[src/rtl/rvx_core_state_ctrl.sv]
// Core sequencing FSM: picks the next-PC source and drives PC-update, flush, CSR-commit and sleep.
// Commits are same-cycle (Mealy); bus_stall freezes all state and suppresses commits and PC updates.
module rvx_core_state_ctrl #(
  parameter int RESET_HOLD_CYCLES = 1
) (
  input  logic       clock,
  input  logic       reset,
  input  logic       take_trap,
  input  logic       take_mret,
  input  logic       wfi_s1,
  input  logic       interrupt_pending,
  input  logic       bus_stall,
  output logic [3:0] current_state_s1,
  output logic       pc_update_enable,
  output logic       flush_s1,
  output logic       trap_commit,
  output logic       mret_commit,
  output logic       sleeping
);

  typedef enum logic [3:0] {
    RVX_STATE_RESET       = 4'b0001,
    RVX_STATE_OPERATING   = 4'b0010,
    RVX_STATE_TRAP_TAKEN  = 4'b0100,
    RVX_STATE_TRAP_RETURN = 4'b1000
  } state_t;

  localparam logic [3:0] HOLD_LAST = 4'(RESET_HOLD_CYCLES - 1);

  state_t     state_q, state_d;
  logic       sleeping_q, sleeping_d;
  logic [3:0] hold_cnt_q, hold_cnt_d;

  always_comb begin
    state_d     = state_q;
    sleeping_d  = sleeping_q;
    hold_cnt_d  = hold_cnt_q;
    trap_commit = 1'b0;
    mret_commit = 1'b0;
    if (!bus_stall) begin
      case (state_q)
        RVX_STATE_RESET: begin
          if (hold_cnt_q == HOLD_LAST) begin
            state_d    = RVX_STATE_OPERATING;
            hold_cnt_d = 4'd0;
          end else begin
            hold_cnt_d = hold_cnt_q + 4'd1;
          end
        end
        RVX_STATE_OPERATING: begin
          if (sleeping_q) begin
            // Wake-up without a trap resumes at the instruction after WFI.
            if (take_trap) begin
              state_d     = RVX_STATE_TRAP_TAKEN;
              sleeping_d  = 1'b0;
              trap_commit = 1'b1;
            end else if (interrupt_pending) begin
              sleeping_d = 1'b0;
            end
          end else if (take_trap) begin
            state_d     = RVX_STATE_TRAP_TAKEN;
            trap_commit = 1'b1;
          end else if (take_mret) begin
            state_d     = RVX_STATE_TRAP_RETURN;
            mret_commit = 1'b1;
          end else if (wfi_s1 && !interrupt_pending) begin
            sleeping_d = 1'b1;
          end
        end
        RVX_STATE_TRAP_TAKEN,
        RVX_STATE_TRAP_RETURN: state_d = RVX_STATE_OPERATING;
        default: begin
          state_d    = RVX_STATE_RESET;
          sleeping_d = 1'b0;
          hold_cnt_d = 4'd0;
        end
      endcase
    end
  end

  always_ff @(posedge clock or posedge reset) begin
    if (reset) begin
      state_q    <= RVX_STATE_RESET;
      sleeping_q <= 1'b0;
      hold_cnt_q <= 4'd0;
    end else begin
      state_q    <= state_d;
      sleeping_q <= sleeping_d;
      hold_cnt_q <= hold_cnt_d;
    end
  end

  assign current_state_s1 = state_q;
  assign sleeping         = sleeping_q;
  assign pc_update_enable = !bus_stall && !sleeping_q;
  assign flush_s1         = (state_q != RVX_STATE_OPERATING) || sleeping_q;

endmodule

[config.mk]
export PLATFORM = ihp-sg13g2
export DESIGN_NAME = rvx_core_state_ctrl
export DESIGN_NICKNAME = d
export VERILOG_FILES = /design/src/rtl/rvx_core_state_ctrl.sv
export SDC_FILE = /design/constraint.sdc
export NUM_CORES = 1
export LEC_CHECK = 0
export BUFFER_PORTS_ARGS = -buffer_cell sg13g2_buf_2
export CELL_PAD_IN_SITES_DETAIL_PLACEMENT = 0
export CELL_PAD_IN_SITES_GLOBAL_PLACEMENT = 2
export CORE_AREA = 20 20 83 86
export CTS_CLUSTER_DIAMETER = 100
export DETAILED_ROUTE_END_ITERATION = 12
export DIE_AREA = 0 0 103 106
export GPL_ROUTABILITY_DRIVEN = 1
export PLACE_DENSITY_LB_ADDON = 0.3
export SETUP_SLACK_MARGIN = 0.2
export SLEW_MARGIN = 10
export SYNTH_ARGS = -nofsm -noshare
export SYNTH_HDL_FRONTEND = slang
export SYNTH_SLANG_ARGS = --single-unit
export TNS_END_PERCENT = 50
[constraint.sdc]
create_clock -name clock -period 3.2 [get_ports clock]
set_input_delay 0.48 -clock clock [delete_from_list [all_inputs] [get_ports clock]]
set_output_delay 0.48 -clock clock [all_outputs]
set_load 0.03 [all_outputs]
* Yosys cells after proc, flatten, opt, wreduce, memory -nomap -nowiden
Index checks and enable logic that the tools add are counted.
** Storage, ports and cells
- Register bits :: 9
- Bits of input ports :: 7
- Output and inout bits :: 9
- Word-level logic and storage cells :: 51
** Operators by class
- Add/subtract/negate cells :: 1
- Equal/unequal tests :: 8
- Muxes and demuxes :: 23
- Bitwise logic cells :: 3
- Reductions and logical operators :: 13
** Operators with widths (count)
- 4-bit 2-to-1 mux :: 6
- 1-bit 2-to-1 mux :: 14
- 4-bit case mux with 3 select lines :: 1
- 4-bit case mux with 2 select lines :: 1
- 3-bit inequality test (second input constant) :: 2
- 3-bit OR reduction :: 2
- 4-bit by 1-bit adder with 4-bit output (second input constant) :: 1
- 4-bit by 1-bit == test with 1-bit output (second input constant) :: 1
- 4-bit by 2-bit == test with 1-bit output (second input constant) :: 1
- 4-bit by 3-bit == test with 1-bit output (second input constant) :: 1
- 4-bit == test (second input constant) :: 1
- 4-bit logical NOT :: 1
- 4-bit by 2-bit inequality test with 1-bit output (second input constant) :: 1
- 2-bit AND reduction :: 2
- 4-bit AND reduction :: 1
- 1-bit logical NOT :: 3
- 1-bit NOT :: 3
- 1-bit logical AND :: 2
- 2-bit inequality test (second input constant) :: 1
- 1-bit case mux with 2 select lines :: 1
- 2-bit OR reduction :: 1
- 1-bit logical OR :: 1

* Longest topological paths before layout
Gate-level depths: netlist (run 1).
- Depth in word-level cells :: 7
- Mapped depth :: 6
- Depth with buffers taken out :: 4

* Worst setup path after synthesis (run 1)
Ideal clock, no wire load.
- Kind :: flip-flop to output port
- Start point :: reg state_q[3], in the netlist current_state_s1[3]
- End point :: out mret_commit
- Arrival time :: 1.211 ns
- Required time :: 2.720 ns
- Setup slack :: 1.509 ns
- Stages on the path, launching flop included :: 6
- Buffers on the path :: 2
- Path through :: dfrbpq_1 buf_4 or4_1 buf_4 o21ai_1 nor4_1
** Between the ends
- Cells in the longest elaborated chain, start to end :: 3
** RTL lines
- start, declared :: RTL line 30 : state_t state_q, state_d;
- start signal, assigned :: RTL line 87 : state_q <= state_d;
- 4-bit by 2-bit == test with 1-bit output :: RTL line 41 : case (state_q)
- 1-bit 2-to-1 mux :: RTL line 41
- 1-bit 2-to-1 mux :: RTL line 40 : if (!bus_stall) begin
- end, declared :: RTL line 17 : output logic mret_commit,
Every way passes these cells.

* Worst setup path after layout (run 1)
- Start point :: reg state_q[0], in the netlist current_state_s1[0]
- End point :: out mret_commit
The elaborated chain is that of the path after synthesis.

==> results of run 1 <==
-- cell type report --
cell class | count | area, um2 | share of cell area
inverter | 6 | 32.7 | 0.0268
multi-input combinational | 51 | 541 | 0.443
sequential | 9 | 441 | 0.362
timing repair buffer | 20 | 172 | 0.141
clock inverter | 1 | 5.44 | 0.00446
clock buffer | 3 | 27.2 | 0.0223
-- state kept, by name (all words and copies together), names as in the netlist --
signal            flops
current_state_s1      4
hold_cnt_q            4
sleeping              1
-- worst max-delay path by stage --
stage	startpoint	endpoint	slack [ps]	depth (start not counted)
final	current_state_s1[0]$_DFFE_PP1P_	mret_commit	1490	4
after global routing	current_state_s1[0]$_DFFE_PP1P_	mret_commit	1360	4
after CTS	current_state_s1[0]$_DFFE_PP1P_	mret_commit	1470	4
after detailed placement	bus_stall	mret_commit	1630	5
after global placement	bus_stall	mret_commit	1640	5
after floorplan	current_state_s1[3]$_DFFE_PP0P_	mret_commit	1510	5
-- placed cells by master, fill, tap and decap left out, types with 2 or more instances in the layout --
cell       n
nor2_1     2
dfrbpq_1   9
nand2_1    5
nor3_1     3
buf_1      5
nor4_1     6
buf_2     18
or4_1      2
nor2b_1    7
inv_1      7
a21o_1     5
nand3b_1   2
nand2b_1   3
o21ai_1    5
mux2_1     3
a21oi_1    3
-- power by group through the flow --
stage          clock (mW)  sequential (mW)  combinational (mW)
6_report           0.0448            0.208               0.181
5_1_grt            0.0506            0.212               0.205
4_1_cts            0.0475            0.208               0.185
3_5_place_dp            0            0.211               0.184
3_3_place_gp            0            0.211               0.188
2_1_floorplan           0            0.220               0.130
-- metrics by stage --
stage | instance area (um2) | std cells | hold WS [ps]
2_1_floorplan | 1050 | 69 | 315
3_3_place_gp | 1190 | 86 | 343
3_5_place_dp | 1190 | 86 | 344
4_1_cts | 1220 | 90 | 364
5_1_grt | 1220 | 90 | 394
6_report | 1220 | 90 | 361
-- kinds of logic (layout without fill, tap and decap cells) --
family | Yosys count | count (layout) | synth area share
simple gates | 32 | 32 | 0.295
compound gates | 15 | 15 | 0.153
flops | 9 | 9 | 0.419
buf+inv | 9 | 30 | 0.0672
mux | 3 | 3 | 0.0517
xor+xnor | 1 | 1 | 0.0138
-- routing by layer --
metal	routed length, um	part of all wire	vias to the layer above	global-route usage
Metal2	1240	0.58	222	0.0805
Metal3	898	0.42	2	0.0444
Metal4	5	0.0023	0	0
Metal5	0	0	-	0
Metal1	-	-	295	-
==> flow_summary.toml, run 1 <==
[detailed_routing]
routed_wl_um = 2140
firstDrtPassIters = 3
vias = 519
postRouteAntennaNets = 0
via_per_inst = 5.77
wl_per_cell_um = 23.8
first_iter_violations = 29
drc = 0

[yosys]
yosys-top-cells-count = "dfrbpq_1 (9), nor2b_1 (7), inv_1 (6), nor4_1 (6)"
yosysTopAreaCellShare = 0.419
netlist_top_cells_area = "dfrbpq_1 (42%), nor4_1 (6.2%), a21o_1 (6.0%)"
seq_area_frac_synth = 0.419
ys_seq_elements = 9
netlist_instances = 69
yosys_warnings = 1
synthesis.nets = 76
avgSynthCellArea_um2 = 15.3
synth_ff_type = "dfrbpq_1"
synth_most_common_cell = "dfrbpq_1"
synthesis.area_mm2 = 0.00105
ys_types = 21
yosysTopAreaCell = "dfrbpq_1"

[global_routing]
grt_pass1_vias = 572
grt_max_degree = 9
grt_overflow = 0
antenna_found_initial = 0
grt_util_all_layers = 0.0299
grt_pass1_wl_um = 3560

[cts]
path_clk_slew_ps = 60
cts_tree = "built"
cts-root-buf = "buf_2"
cts.sinks = 9
hold_buffers = 0
clk_path_buf_depth = 2
insertion_delay_ps = 160
numCtsBuffers = 3
cts_setup_buffers = 0
cts_resized = 0
cts_max_level = 1

[pwr]
powerDensity_mw_per_mm2 = 356
p_int_uw = 286
p_sw_uw = 148
seqPwrFrac = 0.480
vdd_drop_max_mv = 1.43
power_frac_comb = 0.417
p_sw_frac = 0.342
p_clk_frac = 0.103
power_uw = 434
total_leakage_power_nw = 163

[sta]
worst_pin_slew_ps = 375
slew_viol_final = 0
grt_setup_unrepaired = "no"
finalSetupViolCount = 0
fin_crit_ps = 1710
finalClockSkew_ps = 1.43
relSlewSlack = 0.850
finalCritPeriodShare = 0.536
tns_ps = 0
maxClockFrequency_mhz = 583
hold_violations = 0
worst_slack_ps = 1490
drv_fanout = 0

[final_layout]
num-fill-cells = 260
diodes = 0
drive_gt1_frac = 0.200
fin_util = 0.323
fin_nets = 98
area_growth_pct = 15.9

[worst_setup_path]
r2r_start = "current_state_s1[1]$_DFFE_PP0P_"
crit_path_start_kind = "register"
cp.buffers_inverters = 1
worstSetupPathType = "register to output pin"
cp-end-kind = "output pin"
cp_slowest_cell = "dfrbpq_1"
cp.arrival_ps = 1230
r2r-end = "hold_cnt_q[3]$_DFFE_PP0P_"
crit_chain = "nor2b_1 -> nand3b_1 -> nor4_1 -> buf_2"
max_stage_delay_ps = 240
reg2reg_slack_ps = 1910
crit_family = "simple AND/OR/NAND/NOR gates"
worst_r2r_path_depth = 5
required_ps = 2720
critPathMaxFanout = 7

[placement]
dp_slack_ps = 1630
gp_congestion = 0.472
port_buffers = 15
dp_hpwl_um = 1690

[floorplanning]
row_count = 16
die_h_um = 106
tap_cells = 0
start_util = 0.279
die_area_mm2 = 0.0109
fp.coreArea_mm2 = 0.00377
die_width_um = 103
ios = 16

[worst_hold_path]
worstHoldEndpoint = "hold_cnt_q[3]$_DFFE_PP0P_"
hp-start = "hold_cnt_q[3]$_DFFE_PP0P_"
hold_depth = 1
hold_class = "register to register"

[flow_run]
cap_violations = 0

[status]
status = "complete, no violations"
Power figures use the tool's default switching activity.
==> run 2: changes to the inputs <==
clock period = 1.7 ns   (was 3.2 ns; I/O delays follow)
==> run 2 against run 1 <==
Net effect: via count up 4.0%; clock skew about the same; sequential power up 93%; critical path type unchanged; critical endpoint unchanged; largest cell class unchanged.
==> flow_summary.toml, run 2 (synthesis results as in run 1) <==
[sta]
slew_viol_final = 0
worst_pin_slew_ps = 348
hold_violations = 0
maxClockFrequency_mhz = 721
finalCritPeriodShare = 0.816
tns_ps = 0
fin_crit_ps = 1390
grt_setup_unrepaired = "no"
drv_fanout = 0
finalSetupViolCount = 0
finalClockSkew_ps = 1.92
whs_ps = 291
relSlewSlack = 0.861

[global_routing]
grt_pass1_wl_um = 3490
grt_util_all_layers = 0.0302
grt_pass1_vias = 554
antenna_found_initial = 0
grt_overflow = 0
grt_max_degree = 9

[detailed_routing]
routed-wl-metal4_um = 16
top_layer_used = "Metal4"
postRouteAntennaNets = 0
wl_metal2_um = 1280
firstDrtPassIters = 4
first_iter_violations = 30
wl_per_cell_um = 24.0
wl_metal3_um = 960
vias = 540
drc = 0
routed_wl_um = 2260
via_per_inst = 5.74

[worst_setup_path]
crit_chain = "nor2b_2 -> nand3b_1 -> nor4_2 -> buf_2"
critical_path_depth = 4
r2r_start = "current_state_s1[3]$_DFFE_PP0P_"
cp_slowest_cell = "dfrbpq_1"
crit_path_start_kind = "register"
cp-end-kind = "output pin"
worst_r2r_path_depth = 5
r2r-end = "hold_cnt_q[3]$_DFFE_PP0P_"
critPathMaxFanout = 7
cp.buffers_inverters = 1
max_stage_delay_ps = 260
cp.arrival_ps = 1130
setup.worst_path.end = "mret_commit"
required_ps = 1440
crit_family = "simple AND/OR/NAND/NOR gates"
reg2reg_slack_ps = 460
worstSetupStartpoint = "current_state_s1[0]$_DFFE_PP1P_"
worstSetupPathType = "register to output pin"

[cts]
cts.sinks = 9
cts_tree = "built"
insertion_delay_ps = 160
cts_max_level = 1
path_clk_slew_ps = 60
clk_path_buf_depth = 2
numCtsBuffers = 3
hold_buffers = 0
cts-root-buf = "buf_2"

[pwr]
vdd_drop_max_mv = 3.00
powerDensity_mw_per_mm2 = 676
total_leakage_power_nw = 161

[final_layout]
num-fill-cells = 258
area_growth_pct = 20.0
finalNonFillerCells = 94
final_common_cell = "buf_2"
multi_input_area_um2 = 555
seq_area_um2 = 441
fin_nets = 102
drive_gt1_frac = 0.213
diodes = 0
final_cell_mix = "buf_2 (18), dfrbpq_1 (9), buf_1 (9), inv_1 (7), nor2b_1 (6)"

[floorplanning]
fp.coreArea_mm2 = 0.00377
row_count = 16
die_h_um = 106
tap_cells = 0
die_width_um = 103
start_util = 0.279
die_area_mm2 = 0.0109
ios = 16

[placement]
dp_hpwl_um = 1670
dp.cells = 86
gp_congestion = 0.472
port_buffers = 15

[worst_hold_path]
hold_class = "primary input to register"

[status]
status = "complete, no violations"

[flow_run]
cap_violations = 0
[run 2: cell count changes in the layout (fill, tap and decap cells not counted)]
cell     before  now
buf_1         5    9
nor2b_1       7    6
nor2b_2       0    1
nor4_1        6    5
nor4_2        0    1
[run 2: final cells by class]
type,count,area share
clock buffer,3,0.0216
clock inverter,1,0.00431
sequential,9,0.349
timing repair buffer,24,0.159
inverter,6,0.0259
multi-input combinational,51,0.440
[run 2: how the worst min path moves through the flow]
stage | start | end | cells past startpoint
detailed placement | current_state_s1[3]$_DFFE_PP0P_ | current_state_s1[3]$_DFFE_PP0P_ | 1
CTS | reset | sleeping$_DFFE_PP0P_ | 2
floorplan | current_state_s1[0]$_DFFE_PP1P_ | current_state_s1[0]$_DFFE_PP1P_ | 2
global placement | current_state_s1[3]$_DFFE_PP0P_ | current_state_s1[3]$_DFFE_PP0P_ | 1
global route | reset | sleeping$_DFFE_PP0P_ | 2
finish | interrupt_pending | sleeping$_DFFE_PP0P_ | 3
[run 2: layer usage]
layer,GRT usage,vias to the layer above
Metal3,0.0471,4
Metal1,-,301
Metal5,0,-
Metal4,0,0
Metal2,0.0786,235
[run 2: power breakdown]
group	internal (mW)	total, mW	switching [mW]
registers	0.356	0.401	0.0450
clock network	0.0370	0.0906	0.0534
logic	0.161	0.362	0.201
total	0.554	0.854	0.300
[run 2: through the flow]
stage	total power [mW]	util	cell area, um2	worst slack, ps
2_1_floorplan	0.660	-	1060	329
3_3_place_gp	0.754	0.317	1200	358
3_5_place_dp	0.744	0.317	1200	416
4_1_cts	0.835	0.326	1230	210
5_1_grt	0.908	0.335	1260	209
6_report	0.854	0.335	1260	314
[run 2: worst min-delay path, cell delays in order]
cell      delay (ps)
buf_2             50
nand2b_1          60
a22oi_1           60
[run 2: what timing repair did]
item | CTS | global route
endpoints found under the setup margin | 0 | 2
setup buffers | 0 | 4
gates resized for setup | 0 | 1
==> run 3: changes to the inputs <==
clock period = 1.4 ns   (was 1.7 ns; I/O delays follow)
==> run 3 against run 2 <==
Net effect: highest routed layer unchanged; sequential cell count stayed put; worst hold slack worse by 41 ps; clock skew hardly changed; critical path type unchanged.
==> flow_summary.toml, run 3 (synthesis results as in run 1) <==
[final_layout]
area_growth_pct = 37.4
diodes = 0
finalNonFillerCells = 110
drive_gt1_frac = 0.291
seq_area_um2 = 454
num-fill-cells = 260
final_common_cell = "buf_1"
final_cell_mix = "buf_1 (22), buf_2 (17), inv_1 (7), dfrbpq_2 (7), nor2b_1 (6)"
multi_input_area_um2 = 573
fin_nets = 118

[global_routing]
grt_util_all_layers = 0.0337
antenna_found_initial = 0
grt_max_degree = 9
grt_pass1_wl_um = 3930
grt_pass1_vias = 611
grt_overflow = 0

[floorplanning]
fp.coreArea_mm2 = 0.00377
start_util = 0.279
die_h_um = 106
tap_cells = 0
die_area_mm2 = 0.0109
ios = 16
die_width_um = 103
row_count = 16

[sta]
finalSetupViolCount = 0
maxClockFrequency_mhz = 807
worst_slack_ps = 161
grt_setup_unrepaired = "yes"
tns_ps = 0
drv_fanout = 0
fin_crit_ps = 1240
hold_violations = 0
worst_pin_slew_ps = 268
relSlewSlack = 0.893
finalCritPeriodShare = 0.885
finalClockSkew_ps = 2.29
slew_viol_final = 0

[pwr]
p_sw_uw = 381
seqPwrFrac = 0.429
total_leakage_power_nw = 149
p_clk_frac = 0.089
powerDensity_mw_per_mm2 = 773
p_int_uw = 737
p_sw_frac = 0.341
power_frac_comb = 0.482
power_mw = 1.12
vdd_drop_max_mv = 3.61

[cts]
cts_tree = "built"
insertion_delay_ps = 150
hold_buffers = 0
cts.sinks = 9
clk_path_buf_depth = 2
numCtsBuffers = 3
cts-root-buf = "buf_2"
cts_max_level = 1
path_clk_slew_ps = 60

[placement]
port_buffers = 15
dp.cells = 90
gp_congestion = 0.476
dp_slack_ps = 261
dp_hpwl_um = 1780

[worst_setup_path]
reg2reg_slack_ps = 220
max_stage_delay_ps = 220
path_common_cell = "nor4_2"
r2r_start = "current_state_s1[0]$_DFFE_PP1P_"
cp.arrival_ps = 1030
required_ps = 1190
cp_slowest_cell = "dfrbpq_2"
crit_family = "simple AND/OR/NAND/NOR gates"
r2r-end = "hold_cnt_q[1]$_DFFE_PP0P_"
worstSetupPathType = "register to output pin"
crit_chain = "nor4_2 -> o21ai_1 -> nor4_2 -> buf_2"
critPathMaxFanout = 5
cp.buffers_inverters = 1
worst_r2r_path_depth = 7
cp-end-kind = "output pin"
crit_path_start_kind = "register"

[detailed_routing]
drc = 0
via_per_inst = 5.73
wl_metal2_um = 1330
postRouteAntennaNets = 0
routed-wl-metal4_um = 42
first_iter_violations = 45
routed_wl_um = 2570
vias = 630
firstDrtPassIters = 4
wl_metal3_um = 1200
wl_per_cell_um = 23.4

[worst_hold_path]
worstHoldEndpoint = "sleeping$_DFFE_PP0P_"
hp-start = "interrupt_pending"
hold_depth = 3
hold_class = "primary input to register"

[flow_run]
cap_violations = 0

[status]
status = "complete, no violations"
==> run 3: worst max-delay path by stage <==
stage | start | to | depth (start not counted)
floorplan | current_state_s1[3]$_DFFE_PP0P_ | current_state_s1[3]$_DFFE_PP0P_ | 6
global placement | current_state_s1[0]$_DFFE_PP1P_ | mret_commit | 4
CTS | current_state_s1[3]$_DFFE_PP0P_ | mret_commit | 4
global route | hold_cnt_q[1]$_DFFE_PP0P_ | mret_commit | 4
finish | hold_cnt_q[1]$_DFFE_PP0P_ | mret_commit | 4
detailed placement | current_state_s1[0]$_DFFE_PP1P_ | mret_commit | 4
==> run 3: routing by layer <==
layer / share of wire / up-vias / GRT usage
Metal1: - / 334 / -
Metal2: 0.52 / 288 / 0.0800
Metal3: 0.47 / 8 / 0.0579
Metal4: 0.016 / 0 / 0
Metal5: 0 / - / 0
==> run 3: timing repair <==
action	4_1_cts	5_1_grt
endpoints found under the hold margin	0	0
setup buffers	9	7
pin swaps	3	5
gates cloned	0	0
gates resized for setup	5	5
endpoints found under the setup margin	3	6
==> run 3: layout make-up <==
cell class	count	share of cell area
Clock buffer	3	0.0188
Timing Repair Buffer	40	0.245
Clock inverter	1	0.00376
Inverter	6	0.0226
Sequential cell	9	0.314
Multi-Input combinational cell	51	0.396
==> run 3: power by group through the flow <==
stage / registers (mW) / logic [mW] / clock network, mW
after floorplan: 0.511 / 0.323 / 0
after global placement: 0.497 / 0.430 / 0
after detailed placement: 0.498 / 0.427 / 0
after CTS: 0.479 / 0.497 / 0.105
after global routing: 0.483 / 0.594 / 0.115
final: 0.479 / 0.539 / 0.0994
==> run 3: stage by stage <==
stage | area (um2) | hold slack, ps | utilization
2_1_floorplan | 1100 | 315 | -
3_3_place_gp | 1240 | 338 | 0.328
3_5_place_dp | 1240 | 336 | 0.328
4_1_cts | 1360 | 239 | 0.362
5_1_grt | 1450 | 254 | 0.383
6_report | 1450 | 250 | 0.383
==> run 3: worst reg2reg max path, delay by kind of cell, from the launching register on <==
family / cells / stage delay (ps)
DFF: 1 / 200
buffers and inverters: 3 / 330
and+or+nand+nor: 1 / 90
AOI/OAI and AO/OA: 3 / 450
